**config.mk**
```make
export PLATFORM = ihp-sg13g2
export DESIGN_NAME = mult_hilo_unit
export DESIGN_NICKNAME = d
export VERILOG_FILES = /design/src/rtl/mult_hilo_unit.sv
export SDC_FILE = /design/constraint.sdc
export NUM_CORES = 1
export LEC_CHECK = 0
export BUFFER_PORTS_ARGS = -buffer_cell sg13g2_buf_2
export CORE_ASPECT_RATIO = 0.5
export CORE_MARGIN = 25
export CORE_UTILIZATION = 35
export CTS_CLUSTER_SIZE = 7
export DETAILED_ROUTE_END_ITERATION = 6
export PLACE_DENSITY_LB_ADDON = 0.08
export SLEW_MARGIN = 10
export SYNTH_ARGS = -nofsm -noshare
export SYNTH_HDL_FRONTEND = slang
export SYNTH_SLANG_ARGS = --single-unit
```
**constraint.sdc**
```tcl
create_clock -name clk -period 2.7 [get_ports clk]
set_input_delay 0.54 -clock clk [delete_from_list [all_inputs] [get_ports clk]]
set_output_delay 0.54 -clock clk [all_outputs]
set_load 0.01 [all_outputs]
```
**src/rtl/mult_hilo_unit.sv**
```systemverilog
// Sequential shift-add 32x32 multiplier with HI/LO registers; 33 clocks from start to result.
// start is accepted only in IDLE (ignored while busy); MTHI/MTLO writes apply only when idle.
module mult_hilo_unit #(
  parameter int WIDTH = 32
) (
  input  logic             clk,
  input  logic             rst,
  input  logic             start,
  input  logic             is_signed,
  input  logic [WIDTH-1:0] op_a,
  input  logic [WIDTH-1:0] op_b,
  input  logic             hi_we,
  input  logic             lo_we,
  input  logic [WIDTH-1:0] wdata,
  input  logic             hilo_sel,
  output logic             busy,
  output logic             done,
  output logic [WIDTH-1:0] hi,
  output logic [WIDTH-1:0] lo,
  output logic [WIDTH-1:0] result
);

  localparam int CW = $clog2(WIDTH);

  typedef enum logic [1:0] {IDLE, RUN, FIX} state_t;

  state_t             state_q, state_n;
  logic [CW-1:0]      cnt_q, cnt_n;
  logic [2*WIDTH:0]   p_q, p_n;
  logic [WIDTH-1:0]   a_q, a_n;
  logic               neg_q, neg_n;
  logic [WIDTH-1:0]   hi_q, hi_n, lo_q, lo_n;
  logic               busy_q, busy_n, done_q, done_n;

  logic [WIDTH:0]     add_sum;
  logic [2*WIDTH:0]   shifted;
  logic [WIDTH-1:0]   mag_b;
  logic [2*WIDTH-1:0] prod;

  always_comb begin
    state_n = state_q;
    cnt_n   = cnt_q;
    p_n     = p_q;
    a_n     = a_q;
    neg_n   = neg_q;
    hi_n    = hi_q;
    lo_n    = lo_q;
    done_n  = 1'b0;
    mag_b   = '0;
    prod    = '0;
    // Carry of the high-half add is kept so the logical shift brings it back in.
    add_sum = {1'b0, p_q[2*WIDTH-1:WIDTH]} + {1'b0, a_q};
    shifted = p_q[0] ? {add_sum, p_q[WIDTH-1:0]} : {1'b0, p_q[2*WIDTH-1:0]};

    case (state_q)
      IDLE: begin
        if (hi_we) hi_n = wdata;
        if (lo_we) lo_n = wdata;
        if (start) begin
          a_n     = (is_signed && op_a[WIDTH-1]) ? -op_a : op_a;
          mag_b   = (is_signed && op_b[WIDTH-1]) ? -op_b : op_b;
          neg_n   = is_signed & (op_a[WIDTH-1] ^ op_b[WIDTH-1]);
          p_n     = {{(WIDTH+1){1'b0}}, mag_b};
          cnt_n   = '0;
          state_n = RUN;
        end
      end
      RUN: begin
        p_n   = {1'b0, shifted[2*WIDTH:1]};
        cnt_n = cnt_q + 1'b1;
        if (cnt_q == CW'(WIDTH-1)) state_n = FIX;
      end
      FIX: begin
        prod    = neg_q ? -p_q[2*WIDTH-1:0] : p_q[2*WIDTH-1:0];
        hi_n    = prod[2*WIDTH-1:WIDTH];
        lo_n    = prod[WIDTH-1:0];
        done_n  = 1'b1;
        state_n = IDLE;
      end
      default: state_n = IDLE;
    endcase

    busy_n = (state_n != IDLE);
  end

  always_ff @(posedge clk) begin
    if (rst) begin
      state_q <= IDLE;
      cnt_q   <= '0;
      p_q     <= '0;
      a_q     <= '0;
      neg_q   <= 1'b0;
      hi_q    <= '0;
      lo_q    <= '0;
      busy_q  <= 1'b0;
      done_q  <= 1'b0;
    end else begin
      state_q <= state_n;
      cnt_q   <= cnt_n;
      p_q     <= p_n;
      a_q     <= a_n;
      neg_q   <= neg_n;
      hi_q    <= hi_n;
      lo_q    <= lo_n;
      busy_q  <= busy_n;
      done_q  <= done_n;
    end
  end

  assign busy   = busy_q;
  assign done   = done_q;
  assign hi     = hi_q;
  assign lo     = lo_q;
  assign result = hilo_sel ? hi_q : lo_q;

endmodule

```
==> run_results.csv, run 1 <==
group,metric,value,unit
clock_tree,cts.path.max_buffers,3,
setup_path,worstSetupEndpoint,"hi[31]",
sta,setup_viol,0,
power_and_ir_drop,power,8.28,mW
yosys,synth_top_area_share,36.4,%
sta,drv_fanout,1,
setup_path,r2r_end,"hi[31]",
sta,fin_skew,0.0168,ns
sta,hold_viol,0,
sta,slew_headroom,81.9,%
power_and_ir_drop,internal_power,6.63,mW
global_routing,grt.total_usage,7.79,%
power_and_ir_drop,ir_drop,9.18,mV
setup_path,timing_worst_setup_path_type,"register to register",
floorplanning,start_util,35.7,%
layout,num-fill-cells,4126,
place,place_hpwl,48.0,mm
floorplanning,core-area,64100,um^2
yosys,yosysSeqAreaShare,36.4,%
clock_tree,cts_tree,"done",
setup_path,reg2reg_depth,15,
layout,layout.cells.most_common_list,"buf_2, buf_1, nor2_1",
power_and_ir_drop,power_frac_seq,44.7,%
clock_tree,htreeDepth,5,
sta,period_share,97.5,%
routing,initialDrtViolationCount,498,
setup_path,r2r-start,"p_q[0]",
global_routing,grt_pass1_wl,85.9,mm
floorplanning,num_rows,47,
floorplanning,die_y,231,um
setup_path,start_kind,"register",
floorplanning,dieArea,94900,um^2
global_routing,antenna_found_initial,0,
routing,vias_per_cell,5.44,
place,place.gp.congestion,0.509,
yosys,synth_top_area_cell,"dfrbpq_1",
setup_path,r2r_slack,0.07,ns
layout,syn_to_final_growth,23.7,%
power_and_ir_drop,power.switching,1.64,mW
global_routing,grt_pass1_vias,12000,
setup_path,path_buf_inv,0,
setup_path,endpoint_kind,"register",
layout,layout-drive-gt1-share,14.1,%
yosys,synth_cell_types,32,
clock_tree,clockRootBuffer,"buf_16",
setup_path,arrival,2.80,ns
layout,diodes,0,
clock_tree,cts_buffers,49,
routing,drc,0,
sta,slew_viol_final,0,
outcome,violations,"fanout limit",
layout,finalNetCount,2190,
routing,ant_nets,0,
floorplanning,pin_count,201,
min_path,min_path_type,"register to register",
routing,totalWireLength,57.8,mm
setup_path,crit_cells,15,
setup_path,critPathTopFamily,"simple AND/OR/NAND/NOR gates",
routing,post_drt_wl_per_cell,27.6,um
floorplanning,taps,0,
power_and_ir_drop,clkPwrFrac,44.3,%
sta,min_period,2.63,ns
setup_path,worstPathRequired,2.87,ns
global_routing,grt_max_degree,17,
power_and_ir_drop,p_leak,2360,nW
sta,worstMarginPinSlew,0.454,ns
layout,stdcell_area,28300,um^2
place,port_buffers,200,
power_and_ir_drop,power_density,293,nW/um^2
sta,fmaxAchievable,380,MHz
yosys,syn_area,22900,um^2
setup_path,critical-path-max-stage-delay,0.23,ns
clock_tree,clk_pin_slew_worst_paths,0.02,ns
clock_tree,cts_num_sinks,170,
global_routing,overflow,0,
routing,dr_total_vias,11400,
power_and_ir_drop,netSwitchingFraction,19.8,%
yosys,synth_area_leaders,"dfrbpq_1, xnor2_1, buf_1, nor2_1, nand2_1",
floorplanning,die_w,411,um
setup_path,crit_chain,"or4_1, nor4_2, nand4_1, nor4_2, and4_2, and4_2, nand4_1, or4_1, nand3b_1, nor3_2, nand2b_2, or3_1, o21ai_1, xnor2_1, o21ai_1",
yosys,syn_inst,1674,
layout,mostFrequentLayoutCell,"buf_2",
job,maxCapViolations,0,
setup_path,startpoint,"p_q[0]",
power_and_ir_drop,p_comb_share,11.0,%
yosys,post_synth.cell_area_avg,13.7,um^2
min_path,hold_depth,2,
setup_path,crit_fanout,3,
yosys,yosys_warnings,1,
outcome,status,"finished with violations",
place,place_area,25800,um^2
sta,rsz0062_at_grt,"yes",
clock_tree,clock_latency,0.30,ns
routing,dr.pass1.iters,4,
yosys,ys_dominant_reg_cell,"dfrbpq_1",
setup_path,crit_slowest_cell,"or4_1",
yosys,synth-seq-cells,170,
cells by family (layout without fill, tap and decap cells):
family | after synthesis | after routing | synth area share, %
XOR/XNOR | 182 | 182 | 11.6
other | 1 | 170 | 0.0317
AO/OA/AOI/OAI | 305 | 305 | 13.2
AND/OR/NAND/NOR | 653 | 653 | 24.2
flip-flops | 170 | 170 | 36.4
multiplexers | 69 | 69 | 5.48
buffers and inverters | 294 | 546 | 9.09
power groups by stage:
stage	logic, mW	clock network, mW	registers [mW]
after floorplan	0.645	0	3.66
after global placement	0.908	0	3.72
after detailed placement	0.907	0	3.72
after CTS	0.912	3.71	3.70
after global routing	1.02	3.82	3.71
final	0.909	3.67	3.70
area by class of cell:
| class | instances | area [um^2] | share of cell area, % |
|---|---|---|---|
| multi-input cells | 1209 | 12600 | 44.5 |
| flip-flops and latches | 170 | 8330 | 29.5 |
| repair buffers | 414 | 3440 | 12.2 |
| clock buffers | 49 | 2220 | 7.86 |
| tie cells | 170 | 1230 | 4.36 |
| inverters | 73 | 397 | 1.41 |
| clock inverters | 10 | 54.4 | 0.193 |
per-stage QoR:
stage	setup TNS [ns]	hold WS [ns]	util (%)	instances	setup slack, ns
2_1_floorplan	-0.570	0.277	-	1843	-0.115
3_3_place_gp	-0.456	0.300	40.2	2022	-0.137
3_5_place_dp	-0.709	0.306	40.2	2022	-0.172
4_1_cts	0	0.311	43.7	2081	0.00415
5_1_grt	-1.22	0.332	44.1	2095	-0.190
6_report	0	0.310	44.1	2095	0.0663
worst min path at each step:
| stage | start | end |
|---|---|---|
| after floorplan | cnt_q[4] | state_q[1] |
| after global placement | cnt_q[4] | state_q[1] |
| after detailed placement | cnt_q[4] | state_q[1] |
| after CTS | cnt_q[4] | state_q[1] |
| after global routing | cnt_q[3] | cnt_q[3] |
| final | cnt_q[4] | state_q[1] |
per-layer routing:
metal	track usage (%)	up-vias	wire [um]
Metal3	13.8	85	27400
Metal5	0	-	31
Metal2	17.6	5027	29800
Metal4	0.0482	2	520
Metal1	-	6290	-
worst min-delay path, cell delays in order, from the launching register on:
cell      delay [ns]
dfrbpq_1        0.18
nand2_1         0.06
nor2_1          0.04
state kept, by name (all words and copies together), names as in the netlist:
register and flops:
done 1, lo 32, p_q 64, a_q 32
busy 1, neg_q 1, state_q 2, hi 32
cnt_q 5
synthesized netlist by cell type, types with 15 or more instances:
cell type / instances
xor2_1: 36
nor3_1: 45
xnor2_1: 146
inv_1: 73
nand2b_1: 46
a21oi_1: 79
nand3_1: 47
and2_1: 24
a22oi_1: 82
buf_1: 206
nand2_1: 176
nor2_1: 202
nor4_1: 15
mux2_1: 69
dfrbpq_1: 170
or2_1: 31
o21ai_1: 122
what timing repair did:
action | 4_1_cts | 5_1_grt
setup buffers | 0 | 15
resized for setup | 0 | 22
endpoints found under the setup margin | 0 | 26
hold buffers | 0 | 0
No activity file was read; power rests on OpenSTA's default activity.
==> inputs of run 2 (changes only) <==
==> constraint.sdc (replaced) <==
create_clock -name clk -period 2.7 [get_ports clk]
set_input_delay 0.27 -clock clk [delete_from_list [all_inputs] [get_ports clk]]
set_output_delay 0.27 -clock clk [all_outputs]
set_load 0.01 [all_outputs]
==> run 2 against run 1 <==
  * The run still ends with fanout limit unresolved
  * Cell count is 0.62% lower
  * Highest routed layer unchanged
  * Die area did not move
  * Routed wire length decreased by 1.3%
  * Critical path depth did not move
  * Total power decreased by 0.30%
  * Global-route usage is 0.072 points lower
==> run_results.csv, run 2 (same netlist as run 1, synthesis figures left out) <==
group,metric,value,unit
sta,fmaxAchievable,389,MHz
sta,worstMarginPinSlew,0.417,ns
power_and_ir_drop,clkPwrFrac,44.3,%
clock_tree,cts_hold_buf,0,
floorplanning,die_y,231,um
routing,ant_nets,0,
global_routing,overflow,0,
floorplanning,num_rows,47,
setup_path,critPathTopFamily,"simple AND/OR/NAND/NOR gates",
place,port_buffers,200,
layout,num-fill-cells,4099,
routing,totalWireLength,57.1,mm
sta,setup_viol,0,
clock_tree,clk_pin_slew_worst_paths,0.02,ns
setup_path,crit_slowest_cell,"or4_1",
sta,drv_fanout,1,
routing,vias_per_cell,5.44,
routing,dr_total_vias,11300,
power_and_ir_drop,netSwitchingFraction,19.7,%
outcome,status,"finished with violations",
sta,min_period,2.57,ns
power_and_ir_drop,ir_drop,19.7,mV
routing,wl_metal2,29.3,mm
routing,top_layer,"Metal5",
layout,largest_register,"p_q",
routing,post_drt_wl_per_cell,27.4,um
clock_tree,cts_buffers,49,
layout,syn_to_final_growth,22.6,%
place,place_hpwl,48.0,mm
sta,fin_skew,0.0157,ns
clock_tree,clock_latency,0.30,ns
power_and_ir_drop,power_frac_seq,44.7,%
clock_tree,cts.path.max_buffers,3,
layout,diodes,0,
routing,dr.pass1.iters,4,
layout,largest_reg_flops,64,
layout,final_util,43.7,%
routing,wl_metal3,27.3,mm
layout,layout-drive-gt1-share,13.2,%
power_and_ir_drop,p_leak,2380,nW
place,place_area,25600,um^2
floorplanning,taps,0,
clock_tree,htreeDepth,5,
setup_path,start_kind,"register",
sta,slew_viol_final,0,
setup_path,worstPathRequired,2.88,ns
sta,slew_headroom,83.4,%
clock_tree,cts_num_sinks,170,
global_routing,antenna_found_initial,0,
routing,drc,0,
floorplanning,start_util,35.7,%
layout,stdcell_area,28000,um^2
layout,mostFrequentLayoutCell,"buf_2",
routing,route.metal4.wl,505,um
global_routing,grt_pass1_vias,12100,
global_routing,grt.total_usage,7.71,%
outcome,violations,"fanout limit",
power_and_ir_drop,power.switching,1.62,mW
min_path,min_path_type,"input pin to register",
floorplanning,die_w,411,um
sta,hold_viol,0,
layout,finalNetCount,2177,
place,place.gp.congestion,0.508,
floorplanning,dieArea,94900,um^2
power_and_ir_drop,power_density,294,nW/um^2
clock_tree,cts_tree,"done",
setup_path,critical-path-max-stage-delay,0.23,ns
setup_path,timing_worst_setup_path_type,"register to register",
job,maxCapViolations,0,
floorplanning,pin_count,201,
global_routing,grt_pass1_wl,85.1,mm
global_routing,grt_max_degree,17,
setup_path,crit_fanout,3,
power_and_ir_drop,p_comb_share,10.9,%
sta,fin_ws,0.128,ns
layout,layout.cells.most_common_list,"buf_2, nor2_1, buf_1",
power_and_ir_drop,internal_power,6.62,mW
floorplanning,core-area,64100,um^2
place,post-place-ws,-0.000805,ns
setup_path,crit_chain,"or4_1, nor4_2, nand4_1, nor4_2, and4_1, and4_2, nand4_1, or4_1, nand3b_1, nor3_2, nand2b_2, or3_1, o21ai_1, xnor2_1, o21ai_1",
setup_path,path_buf_inv,0,
routing,initialDrtViolationCount,433,
sta,period_share,95.2,%
setup_path,endpoint_kind,"register",
clock_tree,clockRootBuffer,"buf_16",
setup_path,arrival,2.75,ns
run 2: area by class of cell:
type / instances / area [um^2] / share of cell area, %
multi-input combinational: 1209 / 12500 / 44.6
sequential: 170 / 8330 / 29.7
clock buffer: 49 / 2220 / 7.93
clock inverter: 10 / 54.4 / 0.194
tie: 170 / 1230 / 4.40
timing repair buffer: 401 / 3290 / 11.7
inverter: 73 / 397 / 1.42
run 2: routing by layer:
| metal | vias to the layer above | track usage, % |
|---|---|---|
| Metal2 | 4971 | 17.3 |
| Metal4 | 2 | 0 |
| Metal3 | 78 | 13.9 |
| Metal5 | - | 0 |
| Metal1 | 6265 | - |
run 2: power groups by stage:
stage | combinational (mW) | clock, mW | sequential (mW)
2_1_floorplan | 0.641 | 0 | 3.66
3_3_place_gp | 0.907 | 0 | 3.72
3_5_place_dp | 0.905 | 0 | 3.72
4_1_cts | 0.910 | 3.70 | 3.69
5_1_grt | 1.02 | 3.81 | 3.71
6_report | 0.903 | 3.66 | 3.69
run 2: what timing repair did:
item,CTS,global route
gates resized for setup,0,6
setup buffers,0,10
endpoints found under the setup margin,0,15
hold endpoints to repair,0,0
run 2: worst paths after layout:
kind / endpoint / cells past startpoint / startpoint / slack [ns]
worst max-delay path: hi[31] / 15 / p_q[3] / 0.13
worst min-delay path: a_q[24] / 2 / rst / 0.17
worst max register to register: hi[31] / 15 / p_q[3] / 0.13
worst min register to register: state_q[1] / 2 / cnt_q[4] / 0.30
run 2: per-stage QoR:
stage                     hold WS, ns  total power, mW  setup TNS, ns  cells
after floorplan                 0.277             4.30         -0.143   1843
after global placement          0.302             4.62              0   2013
after detailed placement        0.299             4.62      -0.000805   2013
after CTS                       0.124             8.30              0   2072
after global routing            0.111             8.54        -0.0106   2082
final                           0.170             8.25              0   2082
==> inputs of run 3 (changes only) <==
--- a/config.mk
+++ b/config.mk
@@ -6,6 +6,7 @@
 export NUM_CORES = 1
 export LEC_CHECK = 0
 export BUFFER_PORTS_ARGS = -buffer_cell sg13g2_buf_2
+export CAP_MARGIN = 20
 export CORE_ASPECT_RATIO = 0.5
 export CORE_MARGIN = 25
 export CORE_UTILIZATION = 35
==> constraint.sdc (replaced) <==
create_clock -name clk -period 2.7 [get_ports clk]
set_input_delay 0 -clock clk [delete_from_list [all_inputs] [get_ports clk]]
set_output_delay 0 -clock clk [all_outputs]
set_load 0.01 [all_outputs]
==> run 3 against run 2 <==
  * The flow still finishes with violations (fanout limit)
  * Worst setup slack lost 0.071 ns
  * Maximum frequency down 2.7%
  * Cell area is 4.9% higher
  * First-iteration DRC count up 21%
  * Critical endpoint unchanged
  * Highest routed layer unchanged
==> run_results.csv, run 3 (same netlist as run 1, synthesis figures left out) <==
group,metric,value,unit
outcome,status,"finished with violations",
outcome,violations,"fanout limit",
sta,setup_viol,0,
setup_path,worstPathRequired,2.87,ns
setup_path,r2r_slack,0.06,ns
setup_path,start_kind,"register",
global_routing,grt_max_degree,17,
routing,drc,0,
routing,totalWireLength,59.3,mm
global_routing,grt_pass1_wl,88.0,mm
setup_path,reg2reg_depth,15,
place,place.gp.congestion,0.505,
layout,num-fill-cells,4016,
setup_path,startpoint,"p_q[0]",
power_and_ir_drop,p_comb_share,11.7,%
clock_tree,htreeDepth,5,
routing,post_drt_wl_per_cell,27.5,um
setup_path,timing_worst_setup_path_type,"register to register",
sta,slew_viol_final,0,
routing,vias_per_cell,5.47,
sta,rsz0062_at_grt,"yes",
layout,layout.cells.most_common_list,"nor2_1, buf_2, buf_1",
place,port_buffers,200,
power_and_ir_drop,power_density,284,nW/um^2
layout,diodes,0,
floorplanning,die_w,411,um
setup_path,worstSetupEndpoint,"hi[31]",
clock_tree,cts_tree,"done",
routing,dr.pass1.iters,4,
sta,period_share,97.9,%
layout,register_area,8340,um^2
global_routing,grt.total_usage,7.95,%
clock_tree,clockRootBuffer,"buf_16",
power_and_ir_drop,clkPwrFrac,44.0,%
clock_tree,cts.path.max_buffers,3,
layout,stdcell_count,2152,
power_and_ir_drop,ir_drop,13.9,mV
floorplanning,start_util,35.7,%
floorplanning,die_y,231,um
sta,drv_fanout,1,
setup_path,r2r_end,"hi[31]",
job,maxCapViolations,0,
floorplanning,core-area,64100,um^2
layout,final_util,45.8,%
global_routing,grt_pass1_vias,12300,
floorplanning,taps,0,
layout,layout-drive-gt1-share,12.8,%
power_and_ir_drop,power_frac_seq,44.3,%
power_and_ir_drop,p_leak,2320,nW
sta,fmaxAchievable,378,MHz
global_routing,antenna_found_initial,0,
global_routing,overflow,0,
setup_path,endpoint_kind,"register",
layout,largest_reg_flops,64,
sta,hold_viol,0,
power_and_ir_drop,netSwitchingFraction,19.8,%
sta,worstMarginPinSlew,0.363,ns
sta,slew_headroom,85.5,%
sta,fin_skew,0.00522,ns
sta,min_period,2.64,ns
clock_tree,clk_pin_slew_worst_paths,0.02,ns
min_path,min_path_type,"input pin to register",
setup_path,crit_fanout,3,
routing,dr_total_vias,11800,
layout,syn_to_final_growth,28.6,%
clock_tree,cts_buffers,49,
power_and_ir_drop,internal_power,6.69,mW
sta,tns,0,ns
layout,multiInputGateArea,12500,um^2
setup_path,arrival,2.82,ns
routing,initialDrtViolationCount,523,
layout,mostFrequentLayoutCell,"nor2_1",
setup_path,r2r-start,"p_q[0]",
floorplanning,num_rows,47,
layout,largest_register,"p_q",
clock_tree,clock_latency,0.30,ns
floorplanning,dieArea,94900,um^2
routing,ant_nets,0,
floorplanning,pin_count,201,
place,place_hpwl,48.3,mm
place,dpl.cell_count,1980,
layout,finalNetCount,2247,
power_and_ir_drop,power.switching,1.66,mW
clock_tree,cts_num_sinks,170,
[run 3: cell count changes in the layout (fill, tap and decap cells not counted), moves of 2 or more]
cell           change
buf_1             -12
buf_2             -11
dfrbpq_1           -4
dlygate4sd3_1     +87
nor4_2             +3
dfrbpq_2           +4
buf_4              +2
dlygate4sd2_1      +4
nor4_1             -3
[run 3: critical path, cell delays in order, from the launching register on]
cell	delay, ns
dfrbpq_1	0.17
or4_1	0.24
nor4_2	0.12
nand4_1	0.19
nor4_2	0.20
and4_1	0.23
and4_2	0.24
nand4_1	0.14
or4_1	0.22
nand3b_1	0.15
nor3_2	0.11
nand2b_2	0.07
or3_1	0.15
o21ai_1	0.11
xnor2_1	0.12
o21ai_1	0.06
[run 3: area by class of cell]
| cell class | count | area share, % |
|---|---|---|
| clock buffers | 49 | 7.56 |
| clock inverters | 10 | 0.185 |
| inverters | 73 | 1.35 |
| multi-input cells | 1209 | 42.7 |
| flip-flops and latches | 170 | 28.4 |
| tie cells | 170 | 4.20 |
| repair buffers | 471 | 15.7 |
[run 3: stage by stage]
stage / hold slack (ns) / area (um^2) / power, mW / worst slack (ns)
2_1_floorplan: 0.147 / 24100 / 4.30 / -0.0975
5_1_grt: 0.0185 / 29400 / 8.63 / -0.0919
3_5_place_dp: 0.232 / 25400 / 4.62 / 0.0606
3_3_place_gp: 0.234 / 25400 / 4.62 / 0.0626
6_report: 0.0373 / 29400 / 8.35 / 0.0577
4_1_cts: 0.00187 / 29100 / 8.39 / 0.00606
[run 3: how the worst min path moves through the flow]
stage,startpoint,endpoint,slack [ns],cells past startpoint
finish,op_a[7],a_q[7],0.04,5
global route,op_b[13],p_q[13],0.02,4
global placement,busy,busy,0.23,1
detailed placement,busy,busy,0.23,1
floorplan,op_a[28],a_q[28],0.15,2
CTS,op_b[13],p_q[13],0.002,4
[run 3: what timing repair did]
action,CTS,global route
setup buffers,0,26
endpoints found under the hold margin,119,1
gates resized for setup,0,20
setup endpoints to repair,0,21
hold buffers,91,1
[run 3: layer usage]
layer / vias to the layer above / wire, um / global-route usage [%]
Metal2: 5257 / 31000 / 18.1
Metal5: - / 159 / 0.0707
Metal4: 10 / 537 / 0.00439
Metal3: 113 / 27600 / 14.0
Metal1: 6402 / - / -
[run 3: power by group through the flow]
stage                     Clock (mW)  Sequential, mW  Combinational [mW]
after global routing            3.82            3.72                1.09
after floorplan                    0            3.66               0.641
after detailed placement           0            3.72               0.897
after CTS                       3.71            3.70               0.985
after global placement             0            3.72               0.898
final                           3.67            3.70               0.979
